$ cat config.mk
export PLATFORM = asap7
export DESIGN_NAME = oet_sorter_param
export DESIGN_NICKNAME = d
export VERILOG_FILES = /design/src/rtl/oet_sorter_param.sv
export SDC_FILE = /design/constraint.sdc
export NUM_CORES = 1
export LEC_CHECK = 0
export ABC_AREA = 0
export BUFFER_PORTS_ARGS = -buffer_cell BUFx2_ASAP7_75t_R
export CORE_ASPECT_RATIO = 0.6
export CORE_MARGIN = 2
export CORE_UTILIZATION = 29
export CORNER = BC
export CTS_BUF_LIST = BUFx8_ASAP7_75t_R BUFx16f_ASAP7_75t_R
export DETAILED_ROUTE_END_ITERATION = 10
export GPL_TIMING_DRIVEN = 1
export PLACE_DENSITY = 0.46
export REMOVE_ABC_BUFFERS = 1
export SYNTH_ARGS = -nofsm -noshare
export SYNTH_HDL_FRONTEND = slang
export SYNTH_SLANG_ARGS = --single-unit
$ cat constraint.sdc
# times in ps, capacitances in fF
create_clock -name clk -period 350 [get_ports clk]
set_input_delay 0 -clock clk [delete_from_list [all_inputs] [get_ports clk]]
set_output_delay 0 -clock clk [all_outputs]
set_load 5 [all_outputs]
$ cat src/rtl/oet_sorter_param.sv
// Parametrised odd-even transposition sorter.
// Loads N unsigned W-bit elements in one valid/ready beat, then runs one compare-swap phase per
// rising clk edge. Even phases compare pairs (0,1),(2,3)...; odd phases compare (1,2),(3,4)....
// The job ends early once two consecutive phases make no swap, or after N phases at most.
// The result is presented with a valid/ready handshake. It holds, together with phases_used,
// until the next job completes.
module oet_sorter_param #(
  parameter int unsigned N  = 5,
  parameter int unsigned W  = 8,
  parameter int unsigned CW = $clog2(N + 1)
) (
  input  logic           clk,
  input  logic           reset,
  input  logic           in_valid,
  output logic           in_ready,
  input  logic [N*W-1:0] in_data,
  input  logic           in_desc,
  output logic           out_valid,
  input  logic           out_ready,
  output logic [N*W-1:0] out_data,
  output logic [CW-1:0]  phases_used
);

  typedef enum logic [1:0] {
    StIdle,
    StSort,
    StDone
  } state_e;

  localparam logic [CW-1:0] LastPhase = CW'(N - 1);

  state_e          state_q, state_d;
  logic [W-1:0]    elem_q [N];
  logic [W-1:0]    elem_d [N];
  logic [W-1:0]    phase_elem [N];
  logic            desc_q, desc_d;
  logic [CW-1:0]   p_q, p_d;
  logic            prev_swap_q, prev_swap_d;
  logic [N*W-1:0]  out_q, out_d;
  logic [CW-1:0]   phases_q, phases_d;

  logic [N-2:0]    swap_vec;
  logic            swap_any;
  logic            odd_phase;
  logic            exit_phase;

  assign odd_phase = p_q[0];

  // One compare-swap phase over the current element registers.
  // Pairs of one parity never overlap, so every swap reads elem_q directly.
  always_comb begin
    swap_vec = '0;
    for (int i = 0; i < int'(N); i++) begin
      phase_elem[i] = elem_q[i];
    end
    for (int i = 0; i < int'(N) - 1; i++) begin
      if ((i % 2 == 1) == odd_phase) begin
        swap_vec[i] = desc_q ? (elem_q[i] < elem_q[i+1]) : (elem_q[i] > elem_q[i+1]);
      end
      if (swap_vec[i]) begin
        phase_elem[i]   = elem_q[i+1];
        phase_elem[i+1] = elem_q[i];
      end
    end
    swap_any = |swap_vec;
  end

  // Termination: the last possible phase, or a quiet phase that follows another quiet phase.
  always_comb begin
    exit_phase = (p_q == LastPhase) || ((p_q != '0) && !swap_any && !prev_swap_q);
  end

  // Next-state logic for the controller and the datapath registers.
  always_comb begin
    state_d     = state_q;
    desc_d      = desc_q;
    p_d         = p_q;
    prev_swap_d = prev_swap_q;
    out_d       = out_q;
    phases_d    = phases_q;
    for (int i = 0; i < int'(N); i++) begin
      elem_d[i] = elem_q[i];
    end

    unique case (state_q)
      StIdle: begin
        if (in_valid) begin
          for (int i = 0; i < int'(N); i++) begin
            elem_d[i] = in_data[i*W +: W];
          end
          desc_d      = in_desc;
          p_d         = '0;
          // Start with prev_swap set so that phase 0 can never end the job alone.
          prev_swap_d = 1'b1;
          state_d     = StSort;
        end
      end
      StSort: begin
        for (int i = 0; i < int'(N); i++) begin
          elem_d[i] = phase_elem[i];
        end
        if (exit_phase) begin
          for (int i = 0; i < int'(N); i++) begin
            out_d[i*W +: W] = phase_elem[i];
          end
          phases_d = p_q + CW'(1);
          state_d  = StDone;
        end else begin
          prev_swap_d = swap_any;
          p_d         = p_q + CW'(1);
        end
      end
      StDone: begin
        if (out_ready) begin
          state_d = StIdle;
        end
      end
      default: begin
        state_d = StIdle;
      end
    endcase
  end

  // State and datapath registers; an asynchronous reset aborts any job in flight.
  always_ff @(posedge clk or posedge reset) begin
    if (reset) begin
      state_q     <= StIdle;
      desc_q      <= 1'b0;
      p_q         <= '0;
      prev_swap_q <= 1'b0;
      out_q       <= '0;
      phases_q    <= '0;
      for (int i = 0; i < int'(N); i++) begin
        elem_q[i] <= '0;
      end
    end else begin
      state_q     <= state_d;
      desc_q      <= desc_d;
      p_q         <= p_d;
      prev_swap_q <= prev_swap_d;
      out_q       <= out_d;
      phases_q    <= phases_d;
      for (int i = 0; i < int'(N); i++) begin
        elem_q[i] <= elem_d[i];
      end
    end
  end

  // Outputs are decoded from state or driven directly from registers.
  always_comb begin
    in_ready    = (state_q == StIdle);
    out_valid   = (state_q == StDone);
    out_data    = out_q;
    phases_used = phases_q;
  end

  // A stalled result must not move.
  a_out_stable : assert property (@(posedge clk) disable iff (reset)
    (out_valid && !out_ready) |=> ($stable(out_data) && $stable(phases_used)));

  // Any presented result took between 2 and N phases.
  a_phase_range : assert property (@(posedge clk) disable iff (reset)
    out_valid |-> ((phases_used >= CW'(2)) && (phases_used <= CW'(N))));

endmodule

== After elaboration in Yosys (flattened, before gate mapping) ==
Cells that the tools add are included.

* Bits in registers: 90
* Output and inout port bits: 45

* Add/subtract/negate cells: 1
* $lt $le $gt $ge: 8
* Eq/ne operators: 7
* Muxes and demuxes: 24
* Reductions and logical operators: 14

{| class="wikitable"
|+ Operator list
! operator !! count
|-
| 40-bit case mux with 2 select lines || 1
|-
| 16-bit two-way mux || 4
|-
| 40-bit two-way mux || 1
|-
| 8-bit greater-than comparator || 4
|-
| 8-bit < comparator || 4
|-
| 1-bit two-way mux || 10
|-
| 2-bit two-way mux || 3
|-
| 3-bit two-way mux || 2
|-
| 2-bit inequality test (second input constant) || 3
|-
| 2-bit case mux with 3 select lines || 1
|-
| 3-bit case mux with 2 select lines || 1
|-
| 2-bit AND reduction || 3
|-
| 3-bit AND reduction || 2
|-
| 4-bit OR reduction || 1
|-
| 3-bit by 1-bit adder with 3-bit output (second input constant) || 1
|-
| 3-bit == test (second input constant) || 1
|-
| 3-bit nonzero test || 1
|-
| 2-bit by 1-bit == test with 1-bit output (second input constant) || 1
|-
| 2-bit == test (second input constant) || 1
|-
| 1-bit logical AND || 2
|-
| 1-bit zero test || 2
|-
| 2-bit zero test || 1
|-
| 2-bit by 1-bit inequality test with 1-bit output (second input constant) || 1
|-
| 1-bit case mux with 2 select lines || 1
|-
| 2 further kinds || 2
|}

== Longest topological paths before layout ==
Gate-level depths: netlist of the first run.

* Depth in word-level cells: 10
* Mapped depth: 12

== Worst setup path before layout of the first run ==
Ideal clock, no wire load.

* Kind: register to register
* Start point: register elem_q[14] (netlist bit)
* End point: register phases_q[0], in the netlist phases_used[0]
* Arrival: 306.3 ps
* Required time: 335.3 ps
* Setup slack: 29.0 ps
* Stages on the path, launching flop included: 12
* Cells stage by stage: DFFASRHQNx1 XNOR2x1 OA211x2 OA211x2 OA211x2 OAI21x1 AND4x1 AO32x1 BUFx6f BUFx3 AO21x1 OA21x2

* Cells in the longest elaborated chain, start to end: 9
* Elaborated cells on any way between the ends: 14
* Classes of those cells: order compare: 4; mux: 4; reduce/logical: 6

{| class="wikitable"
|+ Ends and longest elaborated chain
! element !! RTL line !! source
|-
| start, declared || 33 || <nowiki>logic [W-1:0] elem_q [N];</nowiki>
|-
| start signal, assigned by index || 144 || <nowiki>elem_q[i] <= elem_d[i];</nowiki>
|-
| 8-bit greater-than comparator or 8-bit < comparator (tied branches) || 58 || <nowiki>swap_vec[i] = desc_q ? (elem_q[i] < elem_q[i+1]) : (elem_q[i] > elem_q[i+1]);</nowiki>
|-
| 1-bit two-way mux || 58 ||
|-
| 1-bit two-way mux || 57 || <nowiki>if ((i % 2 == 1) == odd_phase) begin</nowiki>
|-
| 4-bit OR reduction (*) || 65 || <nowiki>swap_any = |swap_vec;</nowiki>
|-
| 1-bit zero test (*) || 70 || <nowiki>exit_phase = (p_q == LastPhase) || ((p_q != '0) && !swap_any && !prev_swap_q);</nowiki>
|-
| 1-bit logical AND (*) (2 in series) || 70 ||
|-
| 1-bit logical OR (*) || 70 ||
|-
| 2-bit AND reduction (no source line) (*) || - ||
|-
| end signal, assigned || 142 || <nowiki>phases_q <= phases_d;</nowiki>
|-
| end, declared || 40 || <nowiki>logic [CW-1:0] phases_q, phases_d;</nowiki>
|}

Mark *: on every way between the ends. The rest lies on a longest branch, timed or not.
A chain may end at the register's enable or synchronous reset.

== Worst setup path in the final report of the first run ==
* Start point: register elem_q[14] (netlist bit)
* End point: register phases_q[1], in the netlist phases_used[1]

Same word-level chain as after synthesis.

==> qor.yml, run 1 <==
power:
  switchingPower_mw: 1.93
  pwr-share-seq_pct: 22.5
  p_int_mw: 2.24
  p_comb_share_pct: 70.3
  clock_power_share_pct: 7.2
  switching_share_pct: 46.3
  max-vdd-ir-drop_mv: 7.03
  p_leak_nw: 57.6
  powerDensity_mw_per_mm2: 37000
  finalPower_mw: 4.17
clock_tree:
  tritoncts: "built"
  cts.sinks: 90
  post-cts-setup-buffers: 0
  clkLatencyLatePin_ps: 45
  clockRootBuffer: "BUFx8"
  cts_buffers: 9
  cts_resized: 0
  htree_num_levels: 3
  cts_hold_buf: 99
  clk_path_buf_depth: 2
  path_clk_slew_ps: 13
setup_path:
  critPathLaunchType: "flop"
  rr_endpoint: "phases_used[1]"
  required_ps: 380
  reg2reg_slack_ps: 16
  worstSetupPathType: "flop to flop"
  reg2reg_from: "elem_q[14]"
  worstPathArrival_ps: 364
  worst_setup_path_end_kind: "flop"
  critPathCapture: "phases_used[1]"
  cp-startpoint: "elem_q[14]"
  r2r_cells: 10
  worstPathMaxFanout: 24
global_routing:
  track_usage_pct: 7.10
  grt_pass1_vias: 7101
  grt_pass1_wl_mm: 4.11
  grt_max_degree: 41
  grt_overflow_total: 0
detailed_routing:
  viasPerCell: 7.48
  firstDrtPassIters: 4
  final_antenna_net_count: 0
  dr.first_iter.drc_count: 198
  wire_per_inst_microns: 2.61
  drc: 0
  num_vias: 7902
  drt_wl_total_mm: 2.76
placement:
  gp_congestion: 0.561
  place_worst_setup_slack_ps: 18.3
  hpwl_mm: 2.00
  io_buffers: 89
  detailed_place.area_sq_um: 103
layout:
  final_cell_mix: "BUFx2, INVx1, DFFASRHQNx1, TIEHIx1, AO21x1"
  stdcell_area_sq_um: 113
  drive_gt1_share_pct: 35.5
  num_antenna_cells: 0
  finalCoreUtilization_pct: 36.8
  final_common_cell: "BUFx2"
  synthToLayoutAreaGrowth_pct: 24.9
  layout.nets: 996
sta:
  finalSetupTns_ps: 0
  setup_viol: 0
  rsz0062_at_grt: "false"
  period_needed_ps: 334
  fin_skew_ps: 3.60
  timing.fmax_mhz: 3000
  setup_ws_ps: 16.2
  hold_violations: 2
  maxSlewViolCount: 0
  worstMarginPinSlew_ps: 179
  fin_crit_sh_pct: 95.4
  hold_ws_ps: -1.59
  relSlewSlack_pct: 44.1
floorplanning:
  die_area_sq_um: 473
  chipWidth_microns: 26.8
  die_h_microns: 17.7
  io_pins: 90
  std_cell_rows: 50
  initial_core_util_pct: 29.5
  coreArea_sq_um: 306
status:
  violations: "negative hold slack"
  status: "complete, but fails checks"
synthesis:
  synth.area.top_cells: "DFFASRHQNx1, AO21x1, AOI21x1, INVx1, AND3x1"
  synth_area_leader_cell: "DFFASRHQNx1"
  synthesis.area_sq_um: 90.3
  yosysTopAreaCellShare_pct: 37.8
  ys_seq_elements: 90
  ys_async_sr_fraction_pct: 100
  ys_warn_count: 1
  synth_area_per_cell_sq_um: 0.134
  synth_cells: 672
  netlist-cell-type-count: 39
  ys_seq_area_share_pct: 37.8
  synthFlopType: "DFFASRHQNx1"
run:
  cap_violations: 0
hold_path:
  hold_path.class: "primary input to asynchronous set/reset pin"
## synth_stat cells (2+ instances only)
master       count
NAND2x1         31
AND4x1          20
AND3x1          46
AO32x1          25
OR3x1           17
BUFx6f           5
AO21x2           9
DFFASRHQNx1     90
AOI22x1         25
OR4x1            2
AO211x2          2
INVx1           93
AO221x1          3
AOI221x1         4
BUFx4f           3
OAI22x1         11
OR5x1            2
BUFx3            5
XOR2x2           8
NOR2x1           4
XNOR2x2         12
OA211x2         24
XNOR2x1          6
AO21x1          86
MAJx2            3
AOI21x1         42
BUFx2           41
OA21x2          18
AO22x1          12
OAI21x1          5
AND2x2          10
## state kept, by name, indices dropped and copies added (netlist names)
signal / flops
elem_q: 40
p_q: 3
out_data: 40
phases_used: 3
prev_swap_q: 1
state_q: 2
desc_q: 1
## layer usage
metal  wire [microns]  up-vias  global-route usage, %
M7                  0        -                      0
M6                  0        0                      0
M5                 85        0                   1.52
M4                227       77                   2.41
M3               1190      451                   12.6
M2               1260     4511                   18.2
M1                  -     2863                      -
## layout make-up
cell class              instances  area [sq um]
clock buffers                  12          2.10
clock inverters                 4         0.204
tie cells                      90          3.94
inverters                      93          4.08
multi-input cells             434          47.6
flip-flops and latches         90          34.1
repair buffers                233          17.9
fillers                      1633           193
well taps                     100          2.92
## power groups by stage
| stage | logic, mW | clock network (mW) | registers, mW |
|---|---|---|---|
| 3_3_place_gp | 2.86 | 0 | 0.953 |
| 6_report | 2.93 | 0.301 | 0.940 |
| 5_1_grt | 3.06 | 0.319 | 0.958 |
| 2_1_floorplan | 2.24 | 0 | 0.981 |
| 3_5_place_dp | 2.85 | 0 | 0.951 |
| 4_1_cts | 2.93 | 0.307 | 0.942 |
## through the flow
step	instances	hold slack, ps
after floorplan	707	4.88
after global placement	941	17.5
after detailed placement	941	17.8
after CTS	1056	3.17
after global routing	1056	1.51
final	1056	-1.59
## kinds of logic (layout without fill, tap and decap cells)
family	count (synthesis)	in the layout	share of synthesized area (%)
AOI/OAI and AO/OA	268	268	33.6
xor gates and xnor gates	26	26	4.72
adders and majority gates	3	3	0.436
buffers and inverters	147	342	9.49
DFF	90	90	37.8
other	1	90	0.0484
and+or+nand+nor	137	137	13.9
## worst min-delay path by stage
| stage | from | to | slack, ps | cells past startpoint |
|---|---|---|---|---|
| detailed placement | out_ready | state_q[1] | 18 | 3 |
| CTS | in_desc | desc_q | 3 | 5 |
| finish | reset | out_data[33] | -2 | 4 |
| global route | reset | out_data[33] | 2 | 4 |
| global placement | out_ready | state_q[1] | 18 | 3 |
| floorplan | in_desc | desc_q | 5 | 1 |
## worst max-delay path, stage by stage, from the launching register on
cell,delay [ps]
DFFASRHQNx1,55
XNOR2x1,21
OA211x2,29
OA211x2,28
OA211x2,30
OA33x2,30
AND4x1,17
AO32x1,35
BUFx6f,24
OA211x2,34
AOI21x1,10
(Power assumes the default switching activity.)
==> run 2: changes to the inputs <==
--- a/config.mk
+++ b/config.mk
@@ -11,7 +11,7 @@
 export CORE_MARGIN = 2
 export CORE_UTILIZATION = 29
 export CORNER = BC
-export CTS_BUF_LIST = BUFx8_ASAP7_75t_R BUFx16f_ASAP7_75t_R
+export CTS_BUF_LIST = BUFx2_ASAP7_75t_R BUFx4_ASAP7_75t_R BUFx8_ASAP7_75t_R
 export DETAILED_ROUTE_END_ITERATION = 10
 export GPL_TIMING_DRIVEN = 1
 export PLACE_DENSITY = 0.46
==> constraint.sdc (replaced) <==
# times in ps, capacitances in fF
create_clock -name clk -period 377 [get_ports clk]
set_input_delay 0 -clock clk [delete_from_list [all_inputs] [get_ports clk]]
set_output_delay 0 -clock clk [all_outputs]
set_load 5 [all_outputs]
==> run 2 against run 1 <==
The run still ends with negative hold slack unresolved. Critical path depth is the same. Wire length shrank 2.7%. Via count shrank 1.4%. Cell count decreased by 1.8%. Die area unchanged. Global-route usage is 0.27 points lower. Final area decreased by 1.3%. Highest routed layer unchanged. Maximum frequency down 6.6%. Clock power fell by 4%. Core utilization is 0.48 points lower.
==> qor.yml, run 2 (synthesis gave the netlist of run 1 again) <==
clock_tree:
  post-cts-setup-buffers: 0
  clockRootBuffer: "BUFx8"
  path_clk_slew_ps: 13
  cts_resized: 0
  cts_hold_buf: 98
  tritoncts: "built"
  cts_buffers: 9
  clkLatencyLatePin_ps: 44
  clk_path_buf_depth: 2
  htree_num_levels: 3
  cts.sinks: 90
sta:
  rsz0062_at_grt: "false"
  fin_crit_sh_pct: 94.8
  finalSetupTns_ps: 0
  fin_skew_ps: 3.10
  hold_violations: 3
  setup_ws_ps: 19.5
  period_needed_ps: 358
  maxSlewViolCount: 0
  timing.fmax_mhz: 2800
  setup_viol: 0
  relSlewSlack_pct: 36.3
  worstMarginPinSlew_ps: 204
  hold_ws_ps: -3.05
layout:
  layout.nets: 978
  fillerInstances: 1655
  drive_gt1_share_pct: 34.4
  synthToLayoutAreaGrowth_pct: 23.3
  stdcell_area_sq_um: 111
  num_antenna_cells: 0
  final_cell_mix: "BUFx2, INVx1, DFFASRHQNx1, TIEHIx1, AO21x1"
  final_common_cell: "BUFx2"
setup_path:
  r2r_cells: 10
  worst_setup_path_end_kind: "flop"
  worstSetupPathType: "flop to flop"
  critPathCapture: "phases_used[1]"
  reg2reg_slack_ps: 19
  rr_endpoint: "phases_used[1]"
  worstPathMaxFanout: 24
  cp-startpoint: "elem_q[14]"
  reg2reg_from: "elem_q[14]"
  worstPathArrival_ps: 387
  required_ps: 406
  critPathLaunchType: "flop"
detailed_routing:
  viasPerCell: 7.51
  drt_wl_total_mm: 2.69
  wl_m2_mm: 1.27
  dr.first_iter.drc_count: 207
  wire_per_inst_microns: 2.59
  wl_m3_mm: 1.14
  wl_m4_microns: 196
  num_vias: 7790
  firstDrtPassIters: 4
  drc: 0
  final_antenna_net_count: 0
floorplanning:
  die_area_sq_um: 473
  die_h_microns: 17.7
  initial_core_util_pct: 29.5
  io_pins: 90
  coreArea_sq_um: 306
  std_cell_rows: 50
  chipWidth_microns: 26.8
placement:
  detailed_place.area_sq_um: 102
  place_worst_setup_slack_ps: 24.9
  hpwl_mm: 1.93
  gp_congestion: 0.569
  io_buffers: 89
global_routing:
  grt_pass1_vias: 6926
  grt_overflow_total: 0
  track_usage_pct: 6.83
  grt_max_degree: 50
  grt_pass1_wl_mm: 3.97
run:
  cap_violations: 0
hold_path:
  hold_path.class: "primary input to asynchronous set/reset pin"
power:
  powerDensity_mw_per_mm2: 34400
  max-vdd-ir-drop_mv: 5.68
  p_leak_nw: 56.3
status:
  violations: "negative hold slack"
  status: "complete, but fails checks"
## run 2: per-layer routing
layer	vias up	global-route usage [%]	part of all wire [%]
M6	0	0	0
M1	2821	-	-
M3	393	11.6	42
M4	68	2.30	7.3
M2	4508	18.1	47
M7	-	0	0
M5	0	1.51	3.1
## run 2: critical path: stages (launching register included)
cell and delay, ps:
DFFASRHQNx1 62, XNOR2x1 23, OA211x2 30, OA211x2 28, OA211x2 30, OA33x2 30, AND4x1 18, AO32x1 34
BUFx3 31, OA211x2 39, AOI21x1 10
## run 2: through the flow
stage                     power [mW]  utilization (%)  hold WS, ps  instances
after floorplan                 2.99                -         4.88        707
after global placement          3.48             33.2         17.4        924
after detailed placement        3.47             33.2         17.5        924
after CTS                       3.83             36.4         2.89       1037
after global routing            3.97             36.4         4.36       1037
final                           3.82             36.4        -3.05       1037
## run 2: final cells by class
cell class	count	area (sq um)	area share, %
clock buffers	13	2.27	2.04
clock inverters	2	0.117	0.105
inverters	93	4.08	3.67
multi-input cells	434	47.6	42.7
flip-flops and latches	90	34.1	30.6
well taps	100	2.92	2.62
tie cells	90	3.94	3.54
repair buffers	215	16.3	14.7
## run 2: how the worst min path moves through the flow
| stage | to | depth (start not counted) | from |
|---|---|---|---|
| global route | elem_q[4] | 6 | in_data[36] |
| global placement | state_q[1] | 3 | out_ready |
| detailed placement | state_q[1] | 3 | out_ready |
| CTS | elem_q[4] | 6 | in_data[36] |
| finish | out_data[25] | 3 | reset |
| floorplan | desc_q | 1 | in_desc |
## run 2: power by group
part           total [mW]  switching [mW]  internal (mW)
Clock               0.288           0.131          0.157
Combinational        2.65            1.42           1.23
Sequential          0.888           0.225          0.663
==> run 3: changes to the inputs <==
--- a/config.mk
+++ b/config.mk
@@ -11,7 +11,6 @@
 export CORE_MARGIN = 2
 export CORE_UTILIZATION = 29
 export CORNER = BC
-export CTS_BUF_LIST = BUFx2_ASAP7_75t_R BUFx4_ASAP7_75t_R BUFx8_ASAP7_75t_R
 export DETAILED_ROUTE_END_ITERATION = 10
 export GPL_TIMING_DRIVEN = 1
 export PLACE_DENSITY = 0.46
==> run 3 against run 2 <==
The flow still finishes with violations (negative hold slack). Maximum frequency is 0.48% lower. Clock skew fell by 0.26 ps. Sequential cell count stayed put. Clock power up 11%. Worst hold slack better by 1.7 ps. Register-to-register slack lost 2 ps. Cell count unchanged. Largest power group unchanged. Via count increased by 0.44%. Die area did not move.
==> qor.yml, run 3 (synthesis gave the netlist of run 1 again) <==
setup_path:
  slowest_stage: "DFFASRHQNx1"
  crit_top_cell: "OA211x2"
  reg2reg_from: "elem_q[14]"
  rr_endpoint: "phases_used[1]"
  worstPathMaxFanout: 24
  reg2reg_slack_ps: 18
  worstSetupPathType: "flop to flop"
  cp-startpoint: "elem_q[14]"
  crit_chain: "XNOR2x1 -> OA211x2 -> OA211x2 -> OA211x2 -> OA33x2 -> AND4x1 -> AO32x1 -> BUFx3 -> OA211x2 -> AOI21x1"
  critPathLaunchType: "flop"
  required_ps: 406
  r2r_cells: 10
  worst_setup_path_end_kind: "flop"
  worstPathArrival_ps: 388
  max_stage_delay_ps: 62
clock_tree:
  cts_resized: 0
  cts.sinks: 90
  htree_num_levels: 3
  tritoncts: "built"
  cts_buffers: 9
  clkLatencyLatePin_ps: 44
  clockRootBuffer: "BUFx8"
  cts_hold_buf: 98
  clk_path_buf_depth: 2
  post-cts-setup-buffers: 0
  path_clk_slew_ps: 13
detailed_routing:
  drc: 0
  wire_per_inst_microns: 2.59
  dr.first_iter.drc_count: 206
  wl_m4_microns: 195
  drt_wl_total_mm: 2.68
  final_antenna_net_count: 0
  wl_m2_mm: 1.27
  firstDrtPassIters: 4
  wl_m3_mm: 1.13
  num_vias: 7824
  viasPerCell: 7.54
floorplanning:
  die_area_sq_um: 473
  initial_core_util_pct: 29.5
  io_pins: 90
  die_h_microns: 17.7
  std_cell_rows: 50
  chipWidth_microns: 26.8
  coreArea_sq_um: 306
global_routing:
  busiest_layer: "M2"
  m2_usage_pct: 18.1
  grt_use_m3_pct: 11.6
  grt_overflow_total: 0
  grt_use_m4_pct: 2.30
  grt_pass1_vias: 6920
  track_usage_pct: 6.83
  grt_max_degree: 50
  grt_pass1_wl_mm: 3.97
layout:
  layout.nets: 978
  fillerInstances: 1652
  synthToLayoutAreaGrowth_pct: 23.7
  num_antenna_cells: 0
  finalCoreUtilization_pct: 36.5
  drive_gt1_share_pct: 34.4
  regArea_sq_um: 34.1
  final_cell_mix: "BUFx2, INVx1, DFFASRHQNx1, TIEHIx1, AO21x1"
  multi_input_area_sq_um: 47.6
  layoutNonFillerInstCount: 1037
  final_common_cell: "BUFx2"
sta:
  maxSlewViolCount: 0
  hold_violations: 1
  fin_skew_ps: 2.83
  hold_ws_ps: -1.36
  rsz0062_at_grt: "false"
  setup_viol: 0
  period_needed_ps: 359
  relSlewSlack_pct: 38.1
  worstMarginPinSlew_ps: 198
  timing.fmax_mhz: 2780
  fin_crit_sh_pct: 95.3
run:
  cap_violations: 0
placement:
  hpwl_mm: 1.93
  dp.cells: 924
  gp_congestion: 0.569
  io_buffers: 89
status:
  violations: "negative hold slack"
  status: "complete, but fails checks"
power:
  max-vdd-ir-drop_mv: 5.71
  powerDensity_mw_per_mm2: 34500
  p_leak_nw: 56.7
hold_path:
  hold_path.class: "primary input to asynchronous set/reset pin"
run 3: cell type report:
cell class	count	area share, %
clock buffers	15	2.45
inverters	93	3.66
multi-input cells	434	42.6
flip-flops and latches	90	30.6
well taps	100	2.61
tie cells	90	3.53
repair buffers	215	14.6
run 3: stage by stage:
stage	cell area [sq um]	power (mW)	setup WS, ps	TNS [ps]
6_report	112	3.86	17.7	0
5_1_grt	112	4.01	10.8	0
4_1_cts	112	3.87	21.6	0
3_5_place_dp	102	3.47	24.9	0
3_3_place_gp	102	3.48	28.4	0
2_1_floorplan	89.7	2.99	-97.6	-3945
run 3: worst max path at each step:
stage / end / slack [ps] / cells past startpoint
finish: phases_used[1] / 18 / 10
global route: phases_used[1] / 11 / 10
CTS: phases_used[1] / 22 / 10
detailed placement: phases_used[1] / 25 / 10
global placement: phases_used[1] / 28 / 10
floorplan: out_data[23] / -98 / 9
run 3: power by group:
group / switching, mW / internal [mW] / leakage [nW]
Sequential: 0.225 / 0.663 / 10.7
Clock: 0.130 / 0.191 / 2.44
Combinational: 1.42 / 1.23 / 43.5
Total: 1.78 / 2.08 / 56.7
run 3: worst max-delay path: cells and delay by family, from the launching register on:
| family | cells | cell delay, ps |
|---|---|---|
| DFF | 1 | 62 |
| xor gates and xnor gates | 1 | 23 |
| buffers and inverters | 1 | 31 |
| and+or+nand+nor | 1 | 18 |
| AOI/OAI and AO/OA | 7 | 201 |
run 3: routing by layer:
| layer | up-vias | part of all wire, % |
|---|---|---|
| M1 | 2821 | - |
| M6 | 0 | 0 |
| M7 | - | 0 |
| M5 | 0 | 3.1 |
| M4 | 71 | 7.3 |
| M3 | 389 | 42 |
| M2 | 4543 | 47 |
